===== src/rtl/axis_fifo_pkg.sv =====
// Shared constants and helpers for the AXI4-Stream FIFO: sideband defaults,
// pointer width and the bit layout of a stored beat.
package axis_fifo_pkg;

  localparam int DEF_DATA_WIDTH  = 8;
  localparam int DEF_DEPTH       = 16;
  localparam bit DEF_LAST_ENABLE = 1'b1;
  localparam bit DEF_ID_ENABLE   = 1'b0;
  localparam bit DEF_DEST_ENABLE = 1'b0;
  localparam bit DEF_USER_ENABLE = 1'b1;
  localparam int DEF_ID_WIDTH    = 8;
  localparam int DEF_DEST_WIDTH  = 8;
  localparam int DEF_USER_WIDTH  = 1;

  // Field order of a stored beat, most significant first: {tdata,tkeep,tlast,tid,tdest,tuser}
  typedef enum logic [2:0] {
    FLD_TDATA,
    FLD_TKEEP,
    FLD_TLAST,
    FLD_TID,
    FLD_TDEST,
    FLD_TUSER
  } beat_field_e;

  function automatic int ptr_w(input int depth);
    return $clog2(depth) + 1;
  endfunction

  function automatic int fld_w(input bit en, input int w);
    return en ? w : 0;
  endfunction

  // Widths passed in are already gated by their enables; later fields sit below.
  function automatic int fld_lsb(input beat_field_e f, input int kw, input int lw,
                                 input int iw, input int dw, input int uw);
    int lsb;
    lsb = 0;
    if (f < FLD_TUSER) lsb += uw;
    if (f < FLD_TDEST) lsb += dw;
    if (f < FLD_TID)   lsb += iw;
    if (f < FLD_TLAST) lsb += lw;
    if (f < FLD_TKEEP) lsb += kw;
    return lsb;
  endfunction

endpackage


===== src/rtl/axis_fifo_if.sv =====
// AXI4-Stream bundle shared by both FIFO ports; sidebands are always present
// in the bundle, the FIFO decides which ones it carries.
interface ifc_axis #(
  parameter int DATA_WIDTH = 8,
  parameter int KEEP_WIDTH = 1,
  parameter int ID_WIDTH   = 8,
  parameter int DEST_WIDTH = 8,
  parameter int USER_WIDTH = 1
);
  logic [DATA_WIDTH-1:0] tdata;
  logic [KEEP_WIDTH-1:0] tkeep;
  logic                  tlast;
  logic [ID_WIDTH-1:0]   tid;
  logic [DEST_WIDTH-1:0] tdest;
  logic [USER_WIDTH-1:0] tuser;
  logic                  tvalid;
  logic                  tready;

  modport master (
    output tdata, tkeep, tlast, tid, tdest, tuser, tvalid,
    input  tready
  );

  modport slave (
    input  tdata, tkeep, tlast, tid, tdest, tuser, tvalid,
    output tready
  );
endinterface


===== src/rtl/axis_fifo_ram.sv =====
// Simple dual-port beat storage: synchronous write, registered read with enable.
// The read register doubles as the FIFO head slot, so it is reset to zero.
module axis_fifo_ram #(
  parameter int WIDTH = 8,
  parameter int DEPTH = 16,
  parameter int AW    = $clog2(DEPTH)
) (
  input  logic             clk,
  input  logic             rst,
  input  logic             wr_en,
  input  logic [AW-1:0]    wr_addr,
  input  logic [WIDTH-1:0] wr_data,
  input  logic             rd_en,
  input  logic [AW-1:0]    rd_addr,
  output logic [WIDTH-1:0] rd_data
);

  logic [WIDTH-1:0] mem [DEPTH];

  always_ff @(posedge clk) begin
    if (wr_en) mem[wr_addr] <= wr_data;
  end

  always_ff @(posedge clk or negedge rst) begin
    if (!rst)       rd_data <= '0;
    else if (rd_en) rd_data <= mem[rd_addr];
  end

endmodule


===== src/rtl/axis_fifo.sv =====
// First-word-fall-through AXI4-Stream FIFO, single clock, registered head slot.
// Optional `AXIS_FIFO_COUNT_EN adds a count output of beats held (head included).
module axis_fifo
  import axis_fifo_pkg::*;
#(
  parameter int DATA_WIDTH  = DEF_DATA_WIDTH,
  parameter int DEPTH       = DEF_DEPTH,
  parameter bit KEEP_ENABLE = (DATA_WIDTH > 8),
  parameter int KEEP_WIDTH  = DATA_WIDTH / 8,
  parameter bit LAST_ENABLE = DEF_LAST_ENABLE,
  parameter bit ID_ENABLE   = DEF_ID_ENABLE,
  parameter int ID_WIDTH    = DEF_ID_WIDTH,
  parameter bit DEST_ENABLE = DEF_DEST_ENABLE,
  parameter int DEST_WIDTH  = DEF_DEST_WIDTH,
  parameter bit USER_ENABLE = DEF_USER_ENABLE,
  parameter int USER_WIDTH  = DEF_USER_WIDTH
) (
  input  logic      clk,
  input  logic      rst,
  ifc_axis.slave    s_axis_ifc,
  ifc_axis.master   m_axis_ifc
`ifdef AXIS_FIFO_COUNT_EN
  ,
  output logic [ptr_w(DEPTH)-1:0] count
`endif
);

  localparam int PW = ptr_w(DEPTH);
  localparam int AW = PW - 1;

  localparam int KW = fld_w(KEEP_ENABLE, KEEP_WIDTH);
  localparam int LW = fld_w(LAST_ENABLE, 1);
  localparam int IW = fld_w(ID_ENABLE, ID_WIDTH);
  localparam int DW = fld_w(DEST_ENABLE, DEST_WIDTH);
  localparam int UW = fld_w(USER_ENABLE, USER_WIDTH);
  localparam int WIDTH = DATA_WIDTH + KW + LW + IW + DW + UW;

  localparam int KEEP_LSB = fld_lsb(FLD_TKEEP, KW, LW, IW, DW, UW);
  localparam int LAST_LSB = fld_lsb(FLD_TLAST, KW, LW, IW, DW, UW);
  localparam int ID_LSB   = fld_lsb(FLD_TID,   KW, LW, IW, DW, UW);
  localparam int DEST_LSB = fld_lsb(FLD_TDEST, KW, LW, IW, DW, UW);
  localparam int USER_LSB = fld_lsb(FLD_TUSER, KW, LW, IW, DW, UW);

  logic [PW-1:0]    wr_ptr, rd_ptr;
  logic [PW-1:0]    wr_ptr_nxt, rd_ptr_nxt;
  logic             s_ready;
  logic             head_valid;
  logic             do_write, do_read, fetch, full_nxt;
  logic [WIDTH-1:0] wr_word, rd_word;

  assign do_write   = s_axis_ifc.tvalid & s_ready;
  assign do_read    = head_valid & m_axis_ifc.tready;
  assign wr_ptr_nxt = wr_ptr + PW'(do_write);
  assign rd_ptr_nxt = rd_ptr + PW'(do_read);

  // rd_ptr marks the beat in the head slot, so the slot stays counted until it
  // is read; a beat written this cycle is not yet visible to the fetch (no bypass).
  assign fetch    = (~head_valid | do_read) & (wr_ptr != rd_ptr_nxt);
  assign full_nxt = (wr_ptr_nxt[PW-1] != rd_ptr_nxt[PW-1]) &&
                    (wr_ptr_nxt[AW-1:0] == rd_ptr_nxt[AW-1:0]);

  always_ff @(posedge clk or negedge rst) begin
    if (!rst) begin
      wr_ptr     <= '0;
      rd_ptr     <= '0;
      s_ready    <= 1'b0;
      head_valid <= 1'b0;
    end else begin
      wr_ptr     <= wr_ptr_nxt;
      rd_ptr     <= rd_ptr_nxt;
      s_ready    <= ~full_nxt;
      head_valid <= fetch | (head_valid & ~do_read);
    end
  end

  assign s_axis_ifc.tready = s_ready;
  assign m_axis_ifc.tvalid = head_valid;

`ifdef AXIS_FIFO_COUNT_EN
  assign count = wr_ptr - rd_ptr;
`endif

  axis_fifo_ram #(
    .WIDTH (WIDTH),
    .DEPTH (DEPTH),
    .AW    (AW)
  ) u_ram (
    .clk     (clk),
    .rst     (rst),
    .wr_en   (do_write),
    .wr_addr (wr_ptr[AW-1:0]),
    .wr_data (wr_word),
    .rd_en   (fetch),
    .rd_addr (rd_ptr_nxt[AW-1:0]),
    .rd_data (rd_word)
  );

  assign wr_word[WIDTH-1 -: DATA_WIDTH] = s_axis_ifc.tdata;
  assign m_axis_ifc.tdata               = rd_word[WIDTH-1 -: DATA_WIDTH];

  // Disabled sidebands are not stored and drive their fixed defaults.
  generate
    if (KEEP_ENABLE) begin : g_keep
      assign wr_word[KEEP_LSB +: KEEP_WIDTH] = s_axis_ifc.tkeep;
      assign m_axis_ifc.tkeep = rd_word[KEEP_LSB +: KEEP_WIDTH];
    end else begin : g_no_keep
      assign m_axis_ifc.tkeep = '1;
    end

    if (LAST_ENABLE) begin : g_last
      assign wr_word[LAST_LSB] = s_axis_ifc.tlast;
      assign m_axis_ifc.tlast  = rd_word[LAST_LSB];
    end else begin : g_no_last
      assign m_axis_ifc.tlast = 1'b1;
    end

    if (ID_ENABLE) begin : g_id
      assign wr_word[ID_LSB +: ID_WIDTH] = s_axis_ifc.tid;
      assign m_axis_ifc.tid = rd_word[ID_LSB +: ID_WIDTH];
    end else begin : g_no_id
      assign m_axis_ifc.tid = '0;
    end

    if (DEST_ENABLE) begin : g_dest
      assign wr_word[DEST_LSB +: DEST_WIDTH] = s_axis_ifc.tdest;
      assign m_axis_ifc.tdest = rd_word[DEST_LSB +: DEST_WIDTH];
    end else begin : g_no_dest
      assign m_axis_ifc.tdest = '0;
    end

    if (USER_ENABLE) begin : g_user
      assign wr_word[USER_LSB +: USER_WIDTH] = s_axis_ifc.tuser;
      assign m_axis_ifc.tuser = rd_word[USER_LSB +: USER_WIDTH];
    end else begin : g_no_user
      assign m_axis_ifc.tuser = '0;
    end
  endgenerate

  // Sideband inputs of disabled fields have no load.
  logic unused_sb;
  assign unused_sb = ^{s_axis_ifc.tkeep, s_axis_ifc.tlast, s_axis_ifc.tid,
                       s_axis_ifc.tdest, s_axis_ifc.tuser};

endmodule


===== src/flat_wrapper.sv =====
// flat-port wrapper written by rule: the top's interface ports become plain ports
module axis_fifo_flat import axis_fifo_pkg::*;
#(
  parameter int DATA_WIDTH  = DEF_DATA_WIDTH,
  parameter int DEPTH       = DEF_DEPTH,
  parameter bit KEEP_ENABLE = (DATA_WIDTH > 8),
  parameter int KEEP_WIDTH  = DATA_WIDTH / 8,
  parameter bit LAST_ENABLE = DEF_LAST_ENABLE,
  parameter bit ID_ENABLE   = DEF_ID_ENABLE,
  parameter int ID_WIDTH    = DEF_ID_WIDTH,
  parameter bit DEST_ENABLE = DEF_DEST_ENABLE,
  parameter int DEST_WIDTH  = DEF_DEST_WIDTH,
  parameter bit USER_ENABLE = DEF_USER_ENABLE,
  parameter int USER_WIDTH  = DEF_USER_WIDTH
)
  (clk, rst, s_axis_ifc_tdata, s_axis_ifc_tkeep, s_axis_ifc_tlast, s_axis_ifc_tid, s_axis_ifc_tdest, s_axis_ifc_tuser, s_axis_ifc_tvalid, s_axis_ifc_tready, m_axis_ifc_tdata, m_axis_ifc_tkeep, m_axis_ifc_tlast, m_axis_ifc_tid, m_axis_ifc_tdest, m_axis_ifc_tuser, m_axis_ifc_tvalid, m_axis_ifc_tready);
  ifc_axis #(.DATA_WIDTH(DATA_WIDTH), .KEEP_WIDTH(KEEP_WIDTH), .ID_WIDTH(ID_WIDTH), .DEST_WIDTH(DEST_WIDTH), .USER_WIDTH(USER_WIDTH)) s_axis_ifc_i ();
  ifc_axis #(.DATA_WIDTH(DATA_WIDTH), .KEEP_WIDTH(KEEP_WIDTH), .ID_WIDTH(ID_WIDTH), .DEST_WIDTH(DEST_WIDTH), .USER_WIDTH(USER_WIDTH)) m_axis_ifc_i ();
  input  logic clk;
  input  logic rst;
  input wire logic [$bits(s_axis_ifc_i.tdata)-1:0] s_axis_ifc_tdata;
  input wire logic [$bits(s_axis_ifc_i.tkeep)-1:0] s_axis_ifc_tkeep;
  input wire logic [$bits(s_axis_ifc_i.tlast)-1:0] s_axis_ifc_tlast;
  input wire logic [$bits(s_axis_ifc_i.tid)-1:0] s_axis_ifc_tid;
  input wire logic [$bits(s_axis_ifc_i.tdest)-1:0] s_axis_ifc_tdest;
  input wire logic [$bits(s_axis_ifc_i.tuser)-1:0] s_axis_ifc_tuser;
  input wire logic [$bits(s_axis_ifc_i.tvalid)-1:0] s_axis_ifc_tvalid;
  output wire logic [$bits(s_axis_ifc_i.tready)-1:0] s_axis_ifc_tready;
  output wire logic [$bits(m_axis_ifc_i.tdata)-1:0] m_axis_ifc_tdata;
  output wire logic [$bits(m_axis_ifc_i.tkeep)-1:0] m_axis_ifc_tkeep;
  output wire logic [$bits(m_axis_ifc_i.tlast)-1:0] m_axis_ifc_tlast;
  output wire logic [$bits(m_axis_ifc_i.tid)-1:0] m_axis_ifc_tid;
  output wire logic [$bits(m_axis_ifc_i.tdest)-1:0] m_axis_ifc_tdest;
  output wire logic [$bits(m_axis_ifc_i.tuser)-1:0] m_axis_ifc_tuser;
  output wire logic [$bits(m_axis_ifc_i.tvalid)-1:0] m_axis_ifc_tvalid;
  input wire logic [$bits(m_axis_ifc_i.tready)-1:0] m_axis_ifc_tready;
  assign s_axis_ifc_i.tdata = s_axis_ifc_tdata;
  assign s_axis_ifc_i.tkeep = s_axis_ifc_tkeep;
  assign s_axis_ifc_i.tlast = s_axis_ifc_tlast;
  assign s_axis_ifc_i.tid = s_axis_ifc_tid;
  assign s_axis_ifc_i.tdest = s_axis_ifc_tdest;
  assign s_axis_ifc_i.tuser = s_axis_ifc_tuser;
  assign s_axis_ifc_i.tvalid = s_axis_ifc_tvalid;
  assign s_axis_ifc_tready = s_axis_ifc_i.tready;
  assign m_axis_ifc_tdata = m_axis_ifc_i.tdata;
  assign m_axis_ifc_tkeep = m_axis_ifc_i.tkeep;
  assign m_axis_ifc_tlast = m_axis_ifc_i.tlast;
  assign m_axis_ifc_tid = m_axis_ifc_i.tid;
  assign m_axis_ifc_tdest = m_axis_ifc_i.tdest;
  assign m_axis_ifc_tuser = m_axis_ifc_i.tuser;
  assign m_axis_ifc_tvalid = m_axis_ifc_i.tvalid;
  assign m_axis_ifc_i.tready = m_axis_ifc_tready;
  axis_fifo #(.DATA_WIDTH(DATA_WIDTH), .DEPTH(DEPTH), .KEEP_ENABLE(KEEP_ENABLE), .KEEP_WIDTH(KEEP_WIDTH), .LAST_ENABLE(LAST_ENABLE), .ID_ENABLE(ID_ENABLE), .ID_WIDTH(ID_WIDTH), .DEST_ENABLE(DEST_ENABLE), .DEST_WIDTH(DEST_WIDTH), .USER_ENABLE(USER_ENABLE), .USER_WIDTH(USER_WIDTH)) u_core (.clk(clk), .rst(rst), .s_axis_ifc(s_axis_ifc_i), .m_axis_ifc(m_axis_ifc_i));
endmodule

===== config.mk =====
export PLATFORM = ihp-sg13g2
export DESIGN_NAME = axis_fifo_flat
export DESIGN_NICKNAME = d
export VERILOG_FILES = /design/src/rtl/axis_fifo_pkg.sv /design/src/rtl/axis_fifo_if.sv /design/src/rtl/axis_fifo_ram.sv /design/src/rtl/axis_fifo.sv /design/src/flat_wrapper.sv
export SDC_FILE = /design/constraint.sdc
export NUM_CORES = 1
export LEC_CHECK = 0
export BUFFER_PORTS_ARGS = -buffer_cell sg13g2_buf_4
export CORE_MARGIN = 25
export CORE_UTILIZATION = 35
export CTS_CLUSTER_SIZE = 5
export DETAILED_ROUTE_END_ITERATION = 12
export GPL_TIMING_DRIVEN = 0
export SLEW_MARGIN = 5
export SYNTH_ARGS = -nofsm -noshare
export SYNTH_HDL_FRONTEND = slang
export SYNTH_SLANG_ARGS = --single-unit

===== constraint.sdc =====
create_clock -name clk -period 1.3 [get_ports clk]
set_input_delay 0.13 -clock clk [delete_from_list [all_inputs] [get_ports clk]]
set_output_delay 0.13 -clock clk [all_outputs]
set_load 0.05 [all_outputs]

==> flow_metrics.tcl, run 1 <==
set metrics [dict create \
    status "finished, violations left" \
    violations "fanout limit, setup timing" \
    max_stage_delay_ns 0.25 \
    drt-total-wl_um 40300 \
    htreeDepth 5 \
    n_tap_cell 0 \
    ys.flop_type "dfrbpq_1" \
    maxSlewHeadroom_pct 84.2 \
    crit_type "reg2reg" \
    p_per_area_mw_per_mm2 1340 \
    antennaDiodeCount 0 \
    synth.avg_cell_area_um2 21.8 \
    finalHoldViolCount 0 \
    crit_chain "buf_8 -> nand4_1 -> buf_4 -> xor2_1 -> buf_4 -> buf_16 -> buf_16 -> buf_16 -> mux4_1 -> nor2_2 -> nor4_2 -> a21o_1 -> mux2_1" \
    drc 0 \
    path_clk_slew_ns 0.03 \
    grtUsageTotal_pct 7.19 \
    required_ns 1.55 \
    post_layout_nonfiller_instances 1148 \
    die_h_um 270 \
    ys_ff_latch 182 \
    final_common_cell "mux2_1" \
    worst_pin_slew_ns 0.396 \
    synth_cell_types 37 \
    start_util_pct 35.8 \
    ys_seq_area_share_pct 52.7 \
    grt_max_degree 17 \
    fillerInstances 2596 \
    drv_fanout 1 \
    rsz0062_at_grt "true" \
    cts_root_buf "buf_8" \
    cap_violations 0 \
    core_area_mm2 0.0473 \
    wl_per_cell_um 35.1 \
    crit_path_start_kind "flip-flop" \
    setup_viol 20 \
    cpMostUsedCell "buf_16" \
    metal4_usage_pct 0.501 \
    dp_hpwl_um 28500 \
    fin_nets 1170 \
    port_buffers 14 \
    endpoint_kind "flip-flop" \
    die_area_mm2 0.0729 \
    synth_area_mm2 0.0169 \
    grt_pass1_vias 7121 \
    grtUsagemetal3_pct 12.2 \
    ir_drop_uv 37400 \
    synth_cells 778 \
    placed_cells 1027 \
    grt_pass1_wl_um 57600 \
    leakagePower_nw 1750 \
    cts_buffer_depth 3 \
    cp_slowest_cell "mux4_1" \
    ant_nets 0 \
    tritoncts "built" \
    place.gp.congestion 0.500 \
    layout_setup_ws_ns -0.401 \
    syn2layout_area_growth_pct 31.4 \
    grt-busiest-layer "Metal2" \
    cts.sinks 182 \
    grt_use_metal2_pct 16.5 \
    first_iter_violations 450 \
    firstDrtPassIters 7 \
    via_per_inst 6.03 \
    drive_gt1_share_pct 18.6 \
    rows 57 \
    critical_path_arrival_ns 1.96 \
    vias 6925 \
    min_path_type "in2reg" \
    final_cell_mix "191 x mux2_1, 177 x dfrbpq_1, 161 x tiehi, 102 x buf_1, 80 x buf_8" \
    dp_slack_ns -1.52 \
    yosysWarnings 1 \
    fp.dieW_um 270 \
    antenna_found_initial 0 \
    cp_max_fo 6 \
    cts_buffers 49 \
    overflow 0 \
    clk_latency_ns 0.38 \
    finClkSkew_ns 0.00916 \
    fin_crit_sh_pct 131 \
    final.min_clock_period_ns 1.70 \
    boundaryPins 60 \
    max_freq_mhz 588 \
    final_max_slew_viol_count 0 \
]
-- critical path: cells and delay by family, from the launching register on --
family	cells	cell delay (ns)
buffers and inverters	6	0.55
and+or+nand+nor	3	0.21
muxes	2	0.38
DFF	1	0.20
AOI/OAI and AO/OA	1	0.14
xor gates and xnor gates	1	0.11
-- metal layers --
metal   share of wire (%)  wire length (um)
Metal5               0.11                43
Metal2                 49             19800
Metal3                 46             18400
Metal4                4.7              1910
-- final timing paths --
path | startpoint | end | slack, ns | cells past startpoint
setup / recovery | u_core.rd_ptr[0]$_DFF_PN0_ | u_core.u_ram.rd_data[5]$_DFFE_PN0P_ | -0.40 | 13
hold / removal | s_axis_ifc_tdata[1] | u_core.u_ram.mem[15][3]$_DFFE_PP_ | 0.02 | 3
setup reg to reg | u_core.rd_ptr[0]$_DFF_PN0_ | u_core.u_ram.rd_data[5]$_DFFE_PN0P_ | -0.40 | 13
hold reg to reg | u_core.wr_ptr[4]$_DFF_PN0_ | u_core.wr_ptr[4]$_DFF_PN0_ | 0.29 | 1
max in group asynchronous | rst | u_core.rd_ptr[0]$_DFF_PN0_ | 0.35 | 4
min in group asynchronous | rst | u_core.u_ram.rd_data[2]$_DFFE_PN0P_ | 0.36 | 2
-- cell families (layout without fill, tap and decap cells) --
kind of cell    after synthesis  after routing  synth area share [%]
compound gates               91             91                  4.96
xor+xnor                     18             18                  1.54
buf+inv                     106            301                  5.85
flops                       182            182                  52.7
mux                         217            217                  26.3
other cells                   2            177                0.0857
simple gates                162            162                  8.59
-- stage by stage --
| stage | hold WS, ns | TNS [ns] | power (mW) | cell area (um2) | utilization [%] |
|---|---|---|---|---|---|
| finish | 0.0194 | -4.27 | 29.9 | 22300 | 47.1 |
| global route | 0.0216 | -7.74 | 31.0 | 22300 | 47.1 |
| CTS | 0.00282 | -3.92 | 29.1 | 21800 | 46.0 |
| detailed placement | 0.281 | -78.08 | 22.1 | 18900 | 40.0 |
| global placement | 0.274 | -30.43 | 21.4 | 18500 | 39.1 |
| floorplan | 0.227 | -2.28 | 19.2 | 18300 | - |
-- sequential cells by signal, indices dropped and copies added, names as in the netlist --
name	flops
u_core.wr_ptr	5
u_core.u_ram.mem	160
u_core.rd_ptr	5
u_core.s_axis_ifc.tready	1
u_core.u_ram.rd_data	10
u_core.m_axis_ifc.tvalid	1
-- synth_stat cells (4+ instances only) --
library cell / number / area, um2
nor2_1: 40 / 290
nand2_1: 21 / 152
buf_2: 13 / 118
buf_8: 8 / 189
nor3_1: 19 / 172
nand2b_1: 18 / 163
mux4_1: 26 / 991
mux2_1: 191 / 3470
or2_1: 9 / 81.6
a21oi_1: 24 / 218
nand4_1: 8 / 87.1
buf_4: 6 / 87.1
nand3b_1: 4 / 50.8
or3_1: 4 / 50.8
nor4_1: 5 / 54.4
dfrbpq_1: 182 / 8920
and2_1: 8 / 72.6
xor2_1: 7 / 102
xnor2_1: 11 / 160
nand3_1: 5 / 45.4
o21ai_1: 62 / 562
nor2b_1: 12 / 109
buf_1: 66 / 479
inv_1: 10 / 54.4
-- repair_timing --
item | in CTS | in global routing
hold buffers | 2 | 0
setup buffers | 54 | 11
hold endpoints to repair | 2 | 0
resized for setup | 160 | 41
pin swaps | 22 | 20
endpoints found under the setup margin | 170 | 149
-- report_power, final --
part / internal (mW) / switching [mW] / total [mW]
combinational: 6.89 / 5.23 / 12.1
sequential: 11.3 / 0.973 / 12.2
clock: 3.68 / 1.84 / 5.53
-- area by class of cell --
| type | instances | area, um2 | area share, % |
|---|---|---|---|
| tie cells | 177 | 1280 | 5.77 |
| repair buffers | 141 | 2200 | 9.87 |
| clock inverters | 10 | 54.4 | 0.245 |
| multi-input cells | 488 | 7120 | 32.0 |
| inverters | 12 | 79.8 | 0.359 |
| clock buffers | 50 | 1510 | 6.79 |
| plain buffers | 88 | 1080 | 4.86 |
| flip-flops and latches | 182 | 8930 | 40.1 |
Note: power is estimated with default switching activity, not from simulation.
==> inputs of run 2 (changes only) <==
- MAX_ROUTING_LAYER: unset -> Metal4
- REMOVE_ABC_BUFFERS: unset -> 1
==> flow_metrics.tcl, run 2 (same netlist as run 1, synthesis figures left out) <==
set metrics [dict create \
    ir_drop_uv 16300 \
    grtUsageTotal_pct 9.17 \
    setup_viol 12 \
    worst_pin_slew_ns 0.374 \
    crit_type "reg2reg" \
    crit_chain "buf_8 -> buf_1 -> nand3_1 -> buf_2 -> buf_8 -> or4_1 -> nand3_1 -> nand4_1 -> nor4_2 -> a21oi_2 -> buf_1 -> mux2_1" \
    port_buffers 25 \
    rows 57 \
    die_area_mm2 0.0729 \
    ant_nets 0 \
    required_ns 1.56 \
    fin_area_mm2 0.0212 \
    finClkSkew_ns 0.00597 \
    place_area_mm2 0.0183 \
    critical_path_arrival_ns 2.02 \
    max_freq_mhz 568 \
    rsz0062_at_grt "true" \
    tritoncts "built" \
    place.gp.congestion 0.612 \
    status "finished, violations left" \
    drive_gt1_share_pct 16.0 \
    firstDrtPassIters 4 \
    grt_max_degree 17 \
    routed-wl-metal4_um 1950 \
    crit_path_start_kind "flip-flop" \
    first_iter_violations 408 \
    fin_crit_sh_pct 135 \
    grt_pass1_wl_um 53900 \
    cts_root_buf "buf_8" \
    max_stage_delay_ns 0.21 \
    layout_setup_ws_ns -0.460 \
    leakagePower_nw 1780 \
    cts_buffer_depth 3 \
    maxSlewHeadroom_pct 85.1 \
    fin_total_pwr_mw 28.2 \
    route.metal3.wl_um 16800 \
    clk_latency_ns 0.38 \
    overflow 0 \
    antennaDiodeCount 0 \
    drc 0 \
    cp_top_family "simple AND/OR/NAND/NOR gates" \
    final_util_pct 44.9 \
    path_clk_slew_ns 0.03 \
    syn2layout_area_growth_pct 25.4 \
    drv_fanout 1 \
    endpoint_kind "flip-flop" \
    core_area_mm2 0.0473 \
    vias 6722 \
    final_common_cell "mux2_1" \
    drt-total-wl_um 36900 \
    n_tap_cell 0 \
    final_cell_mix "191 x mux2_1, 177 x dfrbpq_1, 161 x tiehi, 95 x buf_1, 62 x o21ai_1" \
    htreeDepth 5 \
    top_register "u_core.u_ram.mem" \
    wl_metal2_um 18100 \
    via_per_inst 6.10 \
    placed_cells 970 \
    antenna_found_initial 0 \
    min_path_type "in2reg" \
    final_max_slew_viol_count 0 \
    p_per_area_mw_per_mm2 1330 \
    finalHoldViolCount 0 \
    die_h_um 270 \
    cts_buffers 49 \
    reg_top3 "u_core.u_ram.mem (160), u_core.u_ram.rd_data (10)" \
    fin_nets 1125 \
    boundaryPins 60 \
    largest_reg_flops 160 \
    final.min_clock_period_ns 1.76 \
    fp.dieW_um 270 \
    violations "fanout limit, setup timing" \
    cp_max_fo 3 \
    dp_hpwl_um 26300 \
    post_layout_nonfiller_instances 1102 \
    cp_slowest_cell "nor4_2" \
    cap_violations 0 \
    path_buf_inv 5 \
    grt_pass1_vias 6870 \
    cts.sinks 182 \
    wl_per_cell_um 33.5 \
    start_util_pct 35.8 \
]
[run 2: stage by stage]
| stage | hold slack, ns | TNS, ns | setup slack (ns) |
|---|---|---|---|
| after detailed placement | 0.280 | -78.07 | -1.90 |
| after CTS | 0.0689 | -6.08 | -0.553 |
| final | 0.108 | -5.08 | -0.460 |
| after global placement | 0.277 | -162.93 | -4.06 |
| after global routing | 0.0835 | -6.23 | -0.551 |
| after floorplan | 0.212 | -65.04 | -2.50 |
[run 2: area by class of cell]
cell class	count	area, um2
Inverter	12	79.8
Multi-Input combinational cell	488	7150
Fill cell	2681	26000
Clock buffer	49	1500
Timing Repair Buffer	184	2240
Sequential cell	182	8930
Tie cell	177	1280
Clock inverter	10	54.4
[run 2: worst reg2reg max path: stages (launching register included)]
cell and delay (ns):
dfrbpq_2 0.20, buf_8 0.08, buf_1 0.09, nand3_1 0.10, buf_2 0.11, buf_8 0.08, or4_1 0.19, nand3_1 0.06
nand4_1 0.14, nor4_2 0.21, a21oi_2 0.08, buf_1 0.15, mux2_1 0.16
[run 2: final timing paths]
path                                            startpoint                                  end  slack (ns)  cells past startpoint
worst max-delay path            u_core.rd_ptr[0]$_DFF_PN0_  u_core.u_ram.rd_data[5]$_DFFE_PN0P_       -0.46                     12
worst min-delay path                     s_axis_ifc_tvalid           u_core.wr_ptr[1]$_DFF_PN0_        0.11                      4
worst max register to register  u_core.rd_ptr[0]$_DFF_PN0_  u_core.u_ram.rd_data[5]$_DFFE_PN0P_       -0.46                     12
worst min register to register  u_core.rd_ptr[4]$_DFF_PN0_           u_core.rd_ptr[4]$_DFF_PN0_        0.29                      1
max in group asynchronous                              rst           u_core.rd_ptr[2]$_DFF_PN0_        0.24                      4
min in group asynchronous                              rst           u_core.wr_ptr[4]$_DFF_PN0_        0.33                      2
[run 2: per-layer routing]
| layer | global-route usage [%] | share of wire (%) | up-vias |
|---|---|---|---|
| Metal1 | - | - | 3355 |
| Metal2 | 15.5 | 49 | 3121 |
| Metal3 | 11.0 | 46 | 246 |
| Metal4 | 0.537 | 5.3 | 0 |
| Metal5 | - | 0 | - |
[run 2: where the power goes]
part	internal, mW	switching [mW]
Clock	3.68	1.84
Combinational	5.76	4.68
Sequential	11.3	0.998
Total	20.7	7.51
[run 2: what timing repair did]
action,4_1_cts,5_1_grt
setup endpoints to repair,169,138
gates resized for setup,132,25
pin swaps,27,13
hold buffers,4,0
endpoints found under the hold margin,4,0
setup buffers,58,22
